**src/rtl/sync_state_machine_if.sv**
```systemverilog
// Bundle of signals between the pattern comparator / control side and the
// preamble/sync tracker. The master drives the sample strobe and the
// qualifiers; the slave (the tracker) returns status, count and pulses.
interface sync_state_machine_if #(
  parameter int CNT_W = 8
);
  logic             en;
  logic             is_matching;
  logic             resync;
  logic             frame_err;
  logic             is_waiting;
  logic             is_waiting_ending;
  logic             is_running;
  logic [CNT_W-1:0] match_cnt;
  logic             sync_err;
  logic             lock_lost;

  modport master (
    output en, is_matching, resync, frame_err,
    input  is_waiting, is_waiting_ending, is_running, match_cnt, sync_err, lock_lost
  );

  modport slave (
    input  en, is_matching, resync, frame_err,
    output is_waiting, is_waiting_ending, is_running, match_cnt, sync_err, lock_lost
  );
endinterface

```
**src/rtl/sync_state_machine.sv**
```systemverilog
// Preamble/sync tracker for the serializer front end.
// Counts consecutive qualified is_matching samples. Sync (RUNNING) is declared
// when a preamble of at least MIN_MATCH samples ends. A preamble longer than
// MAX_MATCH is flagged with a one-cycle sync_err. resync restarts the search.
// Optional feature macro: SYNC_SM_LOCK_LOSS_EN adds a frame-error monitor in
// RUNNING that drops lock after LOSS_THRESH consecutive frame errors.
module sync_state_machine #(
  parameter int MIN_MATCH   = 4,
  parameter int MAX_MATCH   = 64,
  parameter int CNT_W       = 8,
  parameter int LOSS_THRESH = 3
) (
  input  logic clk,
  input  logic rst,
  sync_state_machine_if.slave bus
);

  typedef enum logic [1:0] {
    WAITING        = 2'd0,
    MATCHING       = 2'd1,
    WAITING_ENDING = 2'd2,
    RUNNING        = 2'd3
  } state_t;

  localparam logic [CNT_W:0] MIN_LIM = (CNT_W + 1)'(MIN_MATCH);
  localparam logic [CNT_W:0] MAX_LIM = (CNT_W + 1)'(MAX_MATCH);

  state_t           state_q, state_d;
  logic [CNT_W-1:0] cnt_q, cnt_d;
  logic             sync_err_q, sync_err_d;

  // One extra bit so the MAX_MATCH comparison can never see a wrapped count.
  logic [CNT_W:0]   cnt_inc;
  assign cnt_inc = {1'b0, cnt_q} + {{CNT_W{1'b0}}, 1'b1};

`ifdef SYNC_SM_LOCK_LOSS_EN
  localparam int LOSS_W = (LOSS_THRESH < 2) ? 1 : $clog2(LOSS_THRESH + 1);
  localparam logic [LOSS_W:0] LOSS_LIM = (LOSS_W + 1)'(LOSS_THRESH);

  logic [LOSS_W-1:0] loss_q, loss_d;
  logic              lock_lost_q, lock_lost_d;
  logic [LOSS_W:0]   loss_inc;
  assign loss_inc = {1'b0, loss_q} + {{LOSS_W{1'b0}}, 1'b1};
`else
  // frame_err has no consumer when the lock-loss monitor is not built.
  logic unused_frame_err;
  assign unused_frame_err = bus.frame_err;
`endif

  // Next-state, next-count and pulse decode.
  always_comb begin
    // NOTE: every variable gets a default first, so no path can infer a latch
    // and the pulses fall back to 0 on any cycle that does not raise them.
    state_d    = state_q;
    cnt_d      = cnt_q;
    sync_err_d = 1'b0;
`ifdef SYNC_SM_LOCK_LOSS_EN
    loss_d      = loss_q;
    lock_lost_d = 1'b0;
`endif

    if (bus.resync) begin
      state_d = WAITING;
      cnt_d   = '0;
`ifdef SYNC_SM_LOCK_LOSS_EN
      loss_d  = '0;
`endif
    end else if (bus.en) begin
      case (state_q)
        WAITING: begin
          if (bus.is_matching) begin
            cnt_d   = CNT_W'(1);
            state_d = (MIN_MATCH == 1) ? WAITING_ENDING : MATCHING;
          end else begin
            cnt_d = '0;
          end
        end

        MATCHING: begin
          if (bus.is_matching) begin
            cnt_d = cnt_inc[CNT_W-1:0];
            if (cnt_inc >= MIN_LIM) state_d = WAITING_ENDING;
          end else begin
            // Short preamble: discard quietly and search again.
            state_d = WAITING;
            cnt_d   = '0;
          end
        end

        WAITING_ENDING: begin
          if (bus.is_matching) begin
            if (cnt_inc <= MAX_LIM) begin
              cnt_d = cnt_inc[CNT_W-1:0];
            end else begin
              state_d    = WAITING;
              cnt_d      = '0;
              sync_err_d = 1'b1;
            end
          end else begin
            // Preamble ended with a legal length; count keeps its length.
            state_d = RUNNING;
`ifdef SYNC_SM_LOCK_LOSS_EN
            loss_d  = '0;
`endif
          end
        end

        RUNNING: begin
`ifdef SYNC_SM_LOCK_LOSS_EN
          if (bus.frame_err) begin
            if (loss_inc >= LOSS_LIM) begin
              state_d     = WAITING;
              cnt_d       = '0;
              loss_d      = '0;
              lock_lost_d = 1'b1;
            end else begin
              loss_d = loss_inc[LOSS_W-1:0];
            end
          end else begin
            loss_d = '0;
          end
`endif
        end

        default: begin
          state_d = WAITING;
          cnt_d   = '0;
        end
      endcase
    end
  end

  // State, count and pulse registers.
  always_ff @(posedge clk or posedge rst) begin
    if (rst) begin
      state_q    <= WAITING;
      cnt_q      <= '0;
      sync_err_q <= 1'b0;
    end else begin
      // NOTE: sequential state uses non-blocking assignment so every register
      // samples the pre-edge values regardless of statement order.
      state_q    <= state_d;
      cnt_q      <= cnt_d;
      sync_err_q <= sync_err_d;
    end
  end

`ifdef SYNC_SM_LOCK_LOSS_EN
  // Frame-error monitor registers.
  always_ff @(posedge clk or posedge rst) begin
    if (rst) begin
      loss_q      <= '0;
      lock_lost_q <= 1'b0;
    end else begin
      loss_q      <= loss_d;
      lock_lost_q <= lock_lost_d;
    end
  end

  assign bus.lock_lost = lock_lost_q;
`else
  assign bus.lock_lost = 1'b0;
`endif

  assign bus.is_waiting        = (state_q == WAITING) || (state_q == MATCHING);
  assign bus.is_waiting_ending = (state_q == WAITING_ENDING);
  assign bus.is_running        = (state_q == RUNNING);
  assign bus.match_cnt         = cnt_q;
  assign bus.sync_err          = sync_err_q;

endmodule

```
**src/flat_wrapper.sv**
```systemverilog
// flat-port wrapper written by rule: the top's interface ports become plain ports
module sync_state_machine_flat 
#(
  parameter int MIN_MATCH   = 4,
  parameter int MAX_MATCH   = 64,
  parameter int CNT_W       = 8,
  parameter int LOSS_THRESH = 3
)
  (clk, rst, bus_en, bus_is_matching, bus_resync, bus_frame_err, bus_is_waiting, bus_is_waiting_ending, bus_is_running, bus_match_cnt, bus_sync_err, bus_lock_lost);
  sync_state_machine_if #(.CNT_W(CNT_W)) bus_i ();
  input  logic clk;
  input  logic rst;
  input wire logic [$bits(bus_i.en)-1:0] bus_en;
  input wire logic [$bits(bus_i.is_matching)-1:0] bus_is_matching;
  input wire logic [$bits(bus_i.resync)-1:0] bus_resync;
  input wire logic [$bits(bus_i.frame_err)-1:0] bus_frame_err;
  output wire logic [$bits(bus_i.is_waiting)-1:0] bus_is_waiting;
  output wire logic [$bits(bus_i.is_waiting_ending)-1:0] bus_is_waiting_ending;
  output wire logic [$bits(bus_i.is_running)-1:0] bus_is_running;
  output wire logic [$bits(bus_i.match_cnt)-1:0] bus_match_cnt;
  output wire logic [$bits(bus_i.sync_err)-1:0] bus_sync_err;
  output wire logic [$bits(bus_i.lock_lost)-1:0] bus_lock_lost;
  assign bus_i.en = bus_en;
  assign bus_i.is_matching = bus_is_matching;
  assign bus_i.resync = bus_resync;
  assign bus_i.frame_err = bus_frame_err;
  assign bus_is_waiting = bus_i.is_waiting;
  assign bus_is_waiting_ending = bus_i.is_waiting_ending;
  assign bus_is_running = bus_i.is_running;
  assign bus_match_cnt = bus_i.match_cnt;
  assign bus_sync_err = bus_i.sync_err;
  assign bus_lock_lost = bus_i.lock_lost;
  sync_state_machine #(.MIN_MATCH(MIN_MATCH), .MAX_MATCH(MAX_MATCH), .CNT_W(CNT_W), .LOSS_THRESH(LOSS_THRESH)) u_core (.clk(clk), .rst(rst), .bus(bus_i));
endmodule
```
**config.mk**
```make
export PLATFORM = asap7
export DESIGN_NAME = sync_state_machine_flat
export DESIGN_NICKNAME = d
export VERILOG_FILES = /design/src/rtl/sync_state_machine_if.sv /design/src/rtl/sync_state_machine.sv /design/src/flat_wrapper.sv
export SDC_FILE = /design/constraint.sdc
export NUM_CORES = 1
export LEC_CHECK = 0
export ABC_AREA = 0
export BUFFER_PORTS_ARGS = -buffer_cell BUFx2_ASAP7_75t_R
export CORE_MARGIN = 2.5
export CORE_UTILIZATION = 50
export CORNER = BC
export DETAILED_ROUTE_END_ITERATION = 12
export PLACE_DENSITY = 0.73
export SKIP_CTS_REPAIR_TIMING = 1
export SYNTH_ARGS = -nofsm -noshare
export SYNTH_HDL_FRONTEND = slang
export SYNTH_SLANG_ARGS = --single-unit
```
**constraint.sdc**
```tcl
# times in ps, capacitances in fF
create_clock -name clk -period 420 [get_ports clk]
set_input_delay 84 -clock clk [delete_from_list [all_inputs] [get_ports clk]]
set_output_delay 84 -clock clk [all_outputs]
set_load 3 [all_outputs]
```
; After elaboration in Yosys (flattened, before gate mapping)
; Index checks and enable logic that the tools add are counted.
[op_classes]
multipliers = 0
muxes = 20
n_eq_ne = 7
n_reduce_logical = 6
magnitude_cmp = 2
n_bitwise = 0
shift = 0
n_addsub = 1
n_div = 0
[ops]
columns = cell, n
row1 = $mux W8, 5
row2 = $pmux W8 S3, 1
row3 = $mux W2, 7
row4 = $add A8 B1 Y9 const B, 1
row5 = $ge A9 B3 Y1 const B, 1
row6 = $le A9 B7 Y1 const B, 1
row7 = $mux W1, 6
row8 = $ne A3 B3 Y1 const B, 2
row9 = $pmux W2 S3, 1
row10 = $reduce_and A5 Y1, 1
row11 = $eq A2 B2 Y1 const B, 2
row12 = $ne A4 B3 Y1 const B, 1
row13 = $ne A4 B4 Y1 const B, 1
row14 = $reduce_bool A4 Y1, 1
row15 = $reduce_and A3 Y1, 1
row16 = $eq A2 B1 Y1 const B, 1
row17 = $logic_not A2 Y1, 1
row18 = $reduce_bool A2 Y1, 1
row19 = $logic_or A1 B1 Y1, 1
[word_totals]
reg_bits = 11
rom_bits = 0
inputBits = 6
mem_count = 0
latchBits = 0
elab_cells = 39
output_inout_bits = 13
ram_bits = 0

; Depth between registers and ports, before layout
; Gate-level depths: netlist (run 1).
[depth]
depth_word = 7
ltp_mapped = 7
mapped_depth_nobuf = 5

; Worst setup path after synthesis (run 1)
; OpenSTA, ideal clock, no wires.
[synth_timing]
path_type = in2reg
start = input bus_is_matching
end = register u_core.cnt_q[7], in the netlist u_core.bus.match_cnt[7]
setup_ps = 14.7
cell_stages = 6
arrival_time_ps = 191.2
path_buffers = 1
t_required_ps = 405.3
slack_ps = 214.1
path_cell_list = AO21x1 > AO21x2 > OA211x2 > BUFx6f > AND4x1 > AO21x2
[synth_via]
elab_chain_len = 4
word_cells_on_any_way = 6
classes_between = eq/ne (1) / mux (4) / reduce/logical (1)
[synth_lines]
columns = element, line
row1 = "start, declared", flat_wrapper.sv:14  ; input wire logic [$bits(bus_i.is_matching)-1:0] bus_is_matching;
row2 = $mux W8, sync_state_machine.sv:80  ; if (bus.is_matching) begin
row3 = $pmux W8 S3, sync_state_machine.sv:69  ; case (state_q)
row4 = $mux W8, sync_state_machine.sv:68  ; end else if (bus.en) begin
row5 = $mux W8, sync_state_machine.sv:62  ; if (bus.resync) begin
row6 = "end signal, assigned", sync_state_machine.sv:143  ; cnt_q <= cnt_d;
row7 = "end, declared", sync_state_machine.sv:29  ; logic [CNT_W-1:0] cnt_q, cnt_d;
; Several ways; a longest one is shown, not always the timed one. The select of a mux whose other input is x is not followed.
; A chain may end at the register's enable or synchronous reset.

; Worst setup path in the final report (run 1)
[layout_timing]
start = register u_core.state_q[1]
end = output bus_is_waiting_ending
[layout_via]
elab_chain_len = 1
[layout_lines]
columns = element, line
row1 = "start, declared", sync_state_machine.sv:28  ; state_t state_q, state_d;
row2 = "start signal, assigned", sync_state_machine.sv:142  ; state_q <= state_d;
row3 = $eq A2 B2 Y1, sync_state_machine.sv:166  ; assign bus.is_waiting_ending = (state_q == WAITING_ENDING);
row4 = "end, declared", flat_wrapper.sv:18  ; output wire logic [$bits(bus_i.is_waiting_ending)-1:0] bus_is_waiting_ending;
; Every way passes these cells.

==> out/qor.yml, run 1 <==
p_comb_frac: 0.269
cp_data_arrival_time_ps: 149
avgSynthCellArea_um2: 0.124
hpwl_um: 199
setup_tns_ps: 0
crit_path_top_delay_cell: "DFFASRHQNx1"
seqPwrFrac: 0.373
utilization: 0.674
drtIter0Drc: 29
finalWorstSetupSlack_ps: 187
num_antenna_cells: 0
initial_core_util: 0.549
max_stage_delay_ps: 62
grt_pass1_wl_um: 373
synth_area_um2: 10.9
via_per_inst: 5.97
maxSlewViolCount: 0
ys_top_cells_by_count: "17 x INVx1, 11 x DFFASRHQNx1, 7 x AO21x1, 7 x AO21x2, 6 x AND4x1"
htreeDepth: 1
synth_ff_type: "DFFASRHQNx1"
wl_m3_um: 120
crit_path_max_fanout: 8
cts_tree: "done"
critPathTopFamily: "flip-flops"
ant_nets: 0
clkPwrFrac: 0.358
post-route-period-util: 0.555
drive_above_1_share: 0.304
synthTopCellsByArea: "DFFASRHQNx1 38%, INVx1 6.8%, AO21x2 6.6%"
run_status: "complete, no violations"
routedLengthm2_um: 72
power.switching_w: 0.0000273
critPathBufInv: 2
fin_crit_ps: 233
ys_ff_latch: 11
grt_pass1_vias: 811
grt_max_degree: 12
p_sw_frac: 0.379
setup_viol: 0
cp-start-kind: "register"
numClockSinks: 11
drc: 0
crit_chain: "INVx1 > AND2x2 > BUFx2"
clock-root-buffer: "BUFx2"
p_leak_nw: 6.55
post-synth-top-count-cell: "INVx1"
wl_um: 235
io_pins: 19
synth_cells: 88
ys_warn_count: 1
grt_overflow_total: 0
insertion_delay_ps: 29
fmax_mhz: 4290
intPower_w: 0.0000447
hp-class: "reg2reg"
cp_data_required_time_ps: 336
async_flop_share: 1.00
synth-seq-area-share: 0.383
clk_pin_slew_ps: 16
area_delta_synth_final_pct: 22.6
fin_nets: 122
routed-via-count: 878
clockBufferDepth: 2
fp-row-count: 16
rsz0062_at_grt: "no"
die-area_um2: 93.5
wl_m4_um: 27
synth_cell_type_count: 22
slew_headroom: 0.791
die_w_um: 9.67
die_y_um: 9.67
numCtsBuffers: 3
port_buffers: 16
dp.cells: 143
cap_viol_max_count: 0
p_per_area_nw_per_um2: 5400
core-area_um2: 19.8
finalNonFillerCells: 147
dp_slack_ps: 197
dr.pass1.iters: 2
yosysTopAreaCell: "DFFASRHQNx1"
gr-usage-all-layers: 0.0319
wl_per_cell_um: 1.60
ir_drop_uv: 1680
worstSetupEndpointType: "output pin"
worst_slew_pin_slew_ps: 66.9
synth_top_area_share: 0.383
place_congestion: 0.496
critPathKind: "reg2out"
hold_viol_final: 0
fin_skew_ps: 1.74
==> flip-flops by register name, indices dropped and copies added, names as in the netlist <==
signal	flops
u_core.bus.match_cnt	8
u_core.bus.sync_err	1
u_core.state_q	2
==> metal layers <==
metal / GRT usage / vias to the layer above / part of all wire
M7: 0 / - / 0
M4: 0.0175 / 16 / 0.11
M6: 0 / 0 / 0
M2: 0.0589 / 473 / 0.31
M1: - / 345 / -
M3: 0.0646 / 44 / 0.51
M5: 0.0145 / 0 / 0.060
==> final cells by class <==
class                   count  area (um2)
fillers                   116        6.47
multi-input cells          55        5.53
well taps                  32       0.933
tie cells                  12       0.525
flip-flops and latches     11        4.17
clock buffers               4       0.292
inverters                  17       0.744
repair buffers             16        1.17
==> layout by cell type (no fill, tap or decap), types with 3 or more instances in the layout <==
master / instances
BUFx2: 20
INVx1: 17
DFFASRHQNx1: 11
TIEHIx1: 11
AO21x1: 7
AO21x2: 7
AND4x1: 6
AND3x1: 5
OAI21x1: 5
OA211x2: 3
OR3x1: 3
NOR2x1: 3
NAND2x1: 3
AND2x2: 3
==> power groups by stage <==
stage	clock (W)	sequential, W	combinational [W]
global route	0.0000284	0.0000270	0.0000203
floorplan	0	0.0000271	0.0000166
finish	0.0000258	0.0000269	0.0000194
global placement	0	0.0000275	0.0000190
detailed placement	0	0.0000275	0.0000192
CTS	0.0000264	0.0000269	0.0000193
==> logic make-up (layout without fill, tap and decap cells) <==
family | Yosys count | in the layout | synth area share
other cells | 2 | 12 | 0.00803
buf+inv | 20 | 37 | 0.102
flops | 11 | 11 | 0.383
simple gates | 27 | 27 | 0.228
compound gates | 28 | 28 | 0.280
==> per-stage QoR <==
stage	hold slack, ps	total power [W]	cell area [um2]
floorplan	43.8	0.0000437	11.3
global placement	46.2	0.0000465	13.1
detailed placement	46.8	0.0000467	13.1
CTS	46.9	0.0000725	13.4
global route	49.6	0.0000757	13.4
finish	47.3	0.0000721	13.4
==> final timing paths <==
path | endpoint | startpoint | cells past startpoint | slack (ps)
worst max-delay path | bus_is_waiting_ending | u_core.state_q[1] | 3 | 187
worst min-delay path | u_core.bus.match_cnt[0] | u_core.bus.match_cnt[0] | 1 | 47
worst max register to register | u_core.bus.match_cnt[5] | u_core.state_q[1] | 5 | 218
worst min register to register | u_core.bus.match_cnt[0] | u_core.bus.match_cnt[0] | 1 | 47
max in group asynchronous | u_core.bus.match_cnt[0] | rst | 2 | 341
min in group asynchronous | u_core.bus.match_cnt[7] | rst | 2 | 67
No activity file was read; power rests on OpenSTA's default activity.
==> run 2, diff against run 1 <==
--- a/config.mk
+++ b/config.mk
@@ -8,10 +8,10 @@
 export ABC_AREA = 0
 export BUFFER_PORTS_ARGS = -buffer_cell BUFx2_ASAP7_75t_R
 export CORE_MARGIN = 2.5
-export CORE_UTILIZATION = 50
+export CORE_UTILIZATION = 48
 export CORNER = BC
 export DETAILED_ROUTE_END_ITERATION = 12
-export PLACE_DENSITY = 0.73
+export PLACE_DENSITY = 0.74
 export SKIP_CTS_REPAIR_TIMING = 1
 export SYNTH_ARGS = -nofsm -noshare
 export SYNTH_HDL_FRONTEND = slang
==> constraint.sdc (replaced) <==
# times in ps, capacitances in fF
create_clock -name clk -period 200 [get_ports clk]
set_input_delay 40 -clock clk [delete_from_list [all_inputs] [get_ports clk]]
set_output_delay 40 -clock clk [all_outputs]
set_load 3 [all_outputs]
==> run 2 against run 1 <==
Critical path depth is 2 higher. Core utilization shrank 0.69 points. Clock-buffer cell count unchanged. Register-to-register slack got worse by 210 ps. Die area rose by 2.0%. Critical path type is now reg2reg.
==> out/qor.yml, run 2 (synthesized netlist as in run 1, its figures left out) <==
run_status: "complete, no violations"
drive_above_1_share: 0.316
clockBufferDepth: 2
crit_path_top_delay_cell: "DFFASRHQNx1"
maxSlewViolCount: 0
fp-row-count: 16
grt_overflow_total: 0
io_pins: 19
cp_data_required_time_ps: 226
clock-root-buffer: "BUFx2"
setup_viol: 0
cts_tree: "done"
gr-usage-m3: 0.0583
numClockSinks: 11
p_comb_frac: 0.278
power.switching_w: 0.0000580
wl_um: 231
gr-max-usage-layer: "M3"
gr-usage-all-layers: 0.0299
grt_pass1_vias: 813
grt_max_degree: 12
post-route-period-util: 0.967
use_m2: 0.0571
num_antenna_cells: 0
die_y_um: 9.76
fillCellCount: 117
max_stage_delay_ps: 62
worstSetupEndpointType: "register"
final_common_cell: "BUFx2"
multi_input_area_um2: 5.53
clkPwrFrac: 0.355
hp-class: "in2async"
critPathKind: "reg2reg"
die-area_um2: 95.3
utilization: 0.667
fin_crit_ps: 193
wl_per_cell_um: 1.55
critPathBufInv: 0
drtIter0Drc: 9
die_w_um: 9.76
hold_viol_final: 0
fmax_mhz: 5170
htreeDepth: 1
fin_skew_ps: 2.15
port_buffers: 16
dr.pass1.iters: 2
drc: 0
grt_use_m4: 0.0154
grt_pass1_wl_um: 371
slew_headroom: 0.794
via_per_inst: 5.89
hpwl_um: 191
critPathTopFamily: "compound AO/OA/AOI/OAI gates"
ff_latch_area_um2: 4.17
clk_pin_slew_ps: 16
ant_nets: 0
cap_viol_max_count: 0
p_per_area_nw_per_um2: 11300
insertion_delay_ps: 30
intPower_w: 0.0000956
p_leak_nw: 6.73
cp-start-kind: "register"
fin_nets: 124
area_delta_synth_final_pct: 24.2
cp_data_arrival_time_ps: 219
crit_chain: "AO21x1 > AO21x2 > OA211x2 > AO21x1 > AO21x2"
layout_common_cells: "20 x BUFx2, 17 x INVx1, 11 x DFFASRHQNx1, 11 x TIEHIx1"
ir_drop_uv: 3060
crit_path_max_fanout: 11
p_sw_frac: 0.378
seqPwrFrac: 0.367
initial_core_util: 0.537
core-area_um2: 20.3
numCtsBuffers: 3
setup_tns_ps: 0
largest_reg_flops: 8
place_congestion: 0.523
worst_slew_pin_slew_ps: 65.8
routed-via-count: 877
rsz0062_at_grt: "no"
[run 2: worst register-to-register path: cells and delay by family, from the launching register on]
family,cells,stage delay (ps)
compound gates,5,128
flops,1,62
[run 2: layout make-up]
cell class	count	area share
Sequential cell	11	0.308
Clock buffer	4	0.0216
Timing Repair Buffer	18	0.0991
Inverter	17	0.0550
Multi-Input combinational cell	55	0.408
Tap cell	32	0.0690
Tie cell	12	0.0388
[run 2: stage by stage]
stage	setup WS, ps	cell area, um2	hold slack, ps	power, W	std cells
6_report	6.58	13.5	22.2	0.000154	149
5_1_grt	1.30	13.5	19.8	0.000162	149
4_1_cts	6.47	13.5	21.4	0.000155	149
3_5_place_dp	10.6	13.2	45.9	0.000100	145
3_3_place_gp	12.3	13.2	46.2	0.0000997	145
2_1_floorplan	0.362	11.3	38.9	0.0000918	98
[run 2: path summary, 6_finish.rpt]
check                                              from                       to  slack, ps  depth (start not counted)
worst max-delay path                  u_core.state_q[1]  u_core.bus.match_cnt[4]          7                          5
worst min-delay path                                rst  u_core.bus.match_cnt[0]         22                          2
worst max register to register        u_core.state_q[1]  u_core.bus.match_cnt[4]          7                          5
worst min register to register  u_core.bus.match_cnt[0]  u_core.bus.match_cnt[0]         46                          1
max in group asynchronous                           rst  u_core.bus.match_cnt[1]        165                          2
min in group clk                                 bus_en      u_core.bus.sync_err         23                          2
[run 2: routing by layer]
| metal | wire length [um] | vias up |
|---|---|---|
| M1 | - | 349 |
| M2 | 81 | 450 |
| M3 | 114 | 61 |
| M4 | 24 | 17 |
| M5 | 10 | 0 |
| M6 | 0 | 0 |
| M7 | 0 | - |
[run 2: power groups by stage]
stage,clock network (W),registers [W],logic (W)
detailed placement,0,0.0000577,0.0000423
global route,0.0000610,0.0000566,0.0000443
CTS,0.0000567,0.0000564,0.0000424
floorplan,0,0.0000569,0.0000348
global placement,0,0.0000577,0.0000420
finish,0.0000545,0.0000564,0.0000426
==> run 3, diff against run 2 <==
--- a/config.mk
+++ b/config.mk
@@ -5,13 +5,12 @@
 export SDC_FILE = /design/constraint.sdc
 export NUM_CORES = 1
 export LEC_CHECK = 0
-export ABC_AREA = 0
+export ABC_AREA = 1
 export BUFFER_PORTS_ARGS = -buffer_cell BUFx2_ASAP7_75t_R
-export CORE_MARGIN = 2.5
-export CORE_UTILIZATION = 48
+export CORE_UTILIZATION = 50
 export CORNER = BC
 export DETAILED_ROUTE_END_ITERATION = 12
-export PLACE_DENSITY = 0.74
+export PLACE_DENSITY = 0.75
 export SKIP_CTS_REPAIR_TIMING = 1
 export SYNTH_ARGS = -nofsm -noshare
 export SYNTH_HDL_FRONTEND = slang
==> constraint.sdc (replaced) <==
# times in ps, capacitances in fF
create_clock -name clk -period 160 [get_ports clk]
set_input_delay 32 -clock clk [delete_from_list [all_inputs] [get_ports clk]]
set_output_delay 32 -clock clk [all_outputs]
set_load 3 [all_outputs]
==> run 3 against run 2 <==
The flow now finishes with violations (negative setup slack). Routed wire length grew 17%. First-iteration DRC count grew 110%. Critical endpoint is now u_core.state_q[1]. Register-to-register slack lost 39 ps. Largest power group is now combinational logic. Power grew to 3.0 times the previous value. Sequential share of layout area shrank 10 points.
==> out/qor.yml, run 3 <==
critPathKind: "reg2reg"
ant_nets: 0
crit_chain: "NOR2x2 > NAND2x2 > NOR2x2 > NAND2x2 > AOI21x1 > NAND2x1 > OAI21x1 > AOI21x1 > NAND2x1 > NAND2x2"
port_buffers: 16
setup_viol: 14
cts_tree: "done"
largest_reg_flops: 8
fin_nets: 174
finalNonFillerCells: 203
initial_core_util: 0.534
utilization: 0.804
p_per_area_nw_per_um2: 22800
crit_path_top_delay_cell: "DFFASRHQNx1"
clock-root-buffer: "BUFx2"
p_leak_nw: 13.1
area_delta_synth_final_pct: 50.6
synthTopCellsByArea: "DFFASRHQNx1 31%, NOR2x1 8.5%, OAI21x1 6.1%"
worstSetupEndpointType: "register"
cap_viol_max_count: 0
htreeDepth: 1
violations: "negative setup slack"
synth-seq-area-share: 0.313
fp-row-count: 18
layout_common_cells: "31 x BUFx3, 13 x NOR2x1, 13 x BUFx2"
grt_pass1_vias: 1106
drc: 0
yosys.area_share.simple: 0.346
slew_headroom: 0.786
post-route-period-util: 1.21
ir_drop_uv: 8670
core-area_um2: 24.9
num_antenna_cells: 0
fin_crit_ps: 193
gr-usage-all-layers: 0.0656
dr.pass1.iters: 2
fillCellCount: 137
fin_skew_ps: 2.41
cp_data_arrival_time_ps: 211
io_pins: 19
maxSlewViolCount: 0
cp_data_required_time_ps: 178
wl_um: 271
insertion_delay_ps: 30
grt_max_degree: 12
synth_top_area_share: 0.313
dp.cells: 196
grt_pass1_wl_um: 433
crit_path_max_fanout: 6
power_w: 0.000457
ys_ff_latch: 11
run_status: "finished with violations"
synthAdderAreaFrac: 0
clockBufferDepth: 2
ys_top_cells_by_count: "13 x NOR2x1, 11 x DFFASRHQNx1, 11 x INVx1"
die-area_um2: 51.3
synth_ff_type: "DFFASRHQNx1"
numClockSinks: 11
max_stage_delay_ps: 50
numCtsBuffers: 3
crit_top_cell: "NAND2x2"
routed-via-count: 1099
hp-class: "in2async"
place_congestion: 0.500
synth_cell_type_count: 25
wl_per_cell_um: 1.33
die_y_um: 7.16
grt_overflow_total: 0
synth_compound_area_frac: 0.232
die_w_um: 7.16
drtIter0Drc: 19
worst_slew_pin_slew_ps: 68.3
synth_area_um2: 13.3
synth_comb_area_leader: "simple AND/OR/NAND/NOR gates"
final_common_cell: "BUFx3"
post-synth-top-count-cell: "NOR2x1"
async_flop_share: 1.00
clk_pin_slew_ps: 17
hold_viol_final: 0
hpwl_um: 213
synth_cells: 106
finalWorstSetupSlack_ps: -32.9
synth-xor-area-share: 0.0131
rsz0062_at_grt: "yes"
yosysTopAreaCell: "DFFASRHQNx1"
drive_above_1_share: 0.551
avgSynthCellArea_um2: 0.126
ys_warn_count: 1
fmax_mhz: 5180
via_per_inst: 5.41
cp-start-kind: "register"
-- run 3: logic make-up (layout without fill, tap and decap cells) --
| logic type | Yosys count | after routing |
|---|---|---|
| XOR/XNOR | 1 | 1 |
| other | 2 | 12 |
| flip-flops | 11 | 11 |
| AND/OR/NAND/NOR | 43 | 43 |
| buffers and inverters | 22 | 73 |
| AO/OA/AOI/OAI | 27 | 27 |
-- run 3: worst max-delay path, delay by kind of cell, from the launching register on --
kind             cells  cell delay, ps
AO/OA/AOI/OAI        3              34
flip-flops           1              50
AND/OR/NAND/NOR      7              94
-- run 3: layout make-up --
type                    instances  area (um2)  area share
flip-flops and latches         11        4.17       0.208
multi-input cells              71        8.22       0.410
clock buffers                   4       0.292      0.0145
tie cells                      12       0.525      0.0262
inverters                      20        1.11      0.0553
well taps                      36        1.05      0.0524
repair buffers                 49        4.68       0.233
-- run 3: per-stage QoR --
step | hold WS, ps | setup slack (ps) | cell area [um2] | setup TNS (ps)
final | 13.8 | -32.9 | 20.0 | -260
after global routing | 15.1 | -40.4 | 20.0 | -322
after CTS | 14.6 | -31.4 | 18.8 | -257
after detailed placement | 47.8 | -29.2 | 18.5 | -182
after global placement | 48.6 | -27.4 | 18.5 | -170
after floorplan | 31.6 | -36.6 | 13.8 | -301
-- run 3: power breakdown --
part	internal (W)	total, W	switching [W]
logic	0.000148	0.000292	0.000144
registers	0.0000817	0.0000958	0.0000141
clock network	0.0000332	0.0000699	0.0000367
-- run 3: worst paths after layout --
kind                            cells after the start                 endpoint  slack, ps                     from
min in group clk                                    3      u_core.bus.sync_err         21                   bus_en
worst max register to register                     10        u_core.state_q[1]        -33  u_core.bus.match_cnt[1]
worst min-delay path                                2  u_core.bus.match_cnt[5]         14                      rst
worst max-delay path                               10        u_core.state_q[1]        -33  u_core.bus.match_cnt[1]
max in group asynchronous                           2  u_core.bus.match_cnt[1]        132                      rst
worst min register to register                      2  u_core.bus.match_cnt[7]         56  u_core.bus.match_cnt[7]
-- run 3: routing by layer --
metal  up-vias  wire length [um]  GRT usage
M4          15                20     0.0182
M3          51               141      0.146
M1         445                 -          -
M2         588               102      0.132
M7           -                 0          0
M6           0                 0          0
M5           0                 6     0.0203
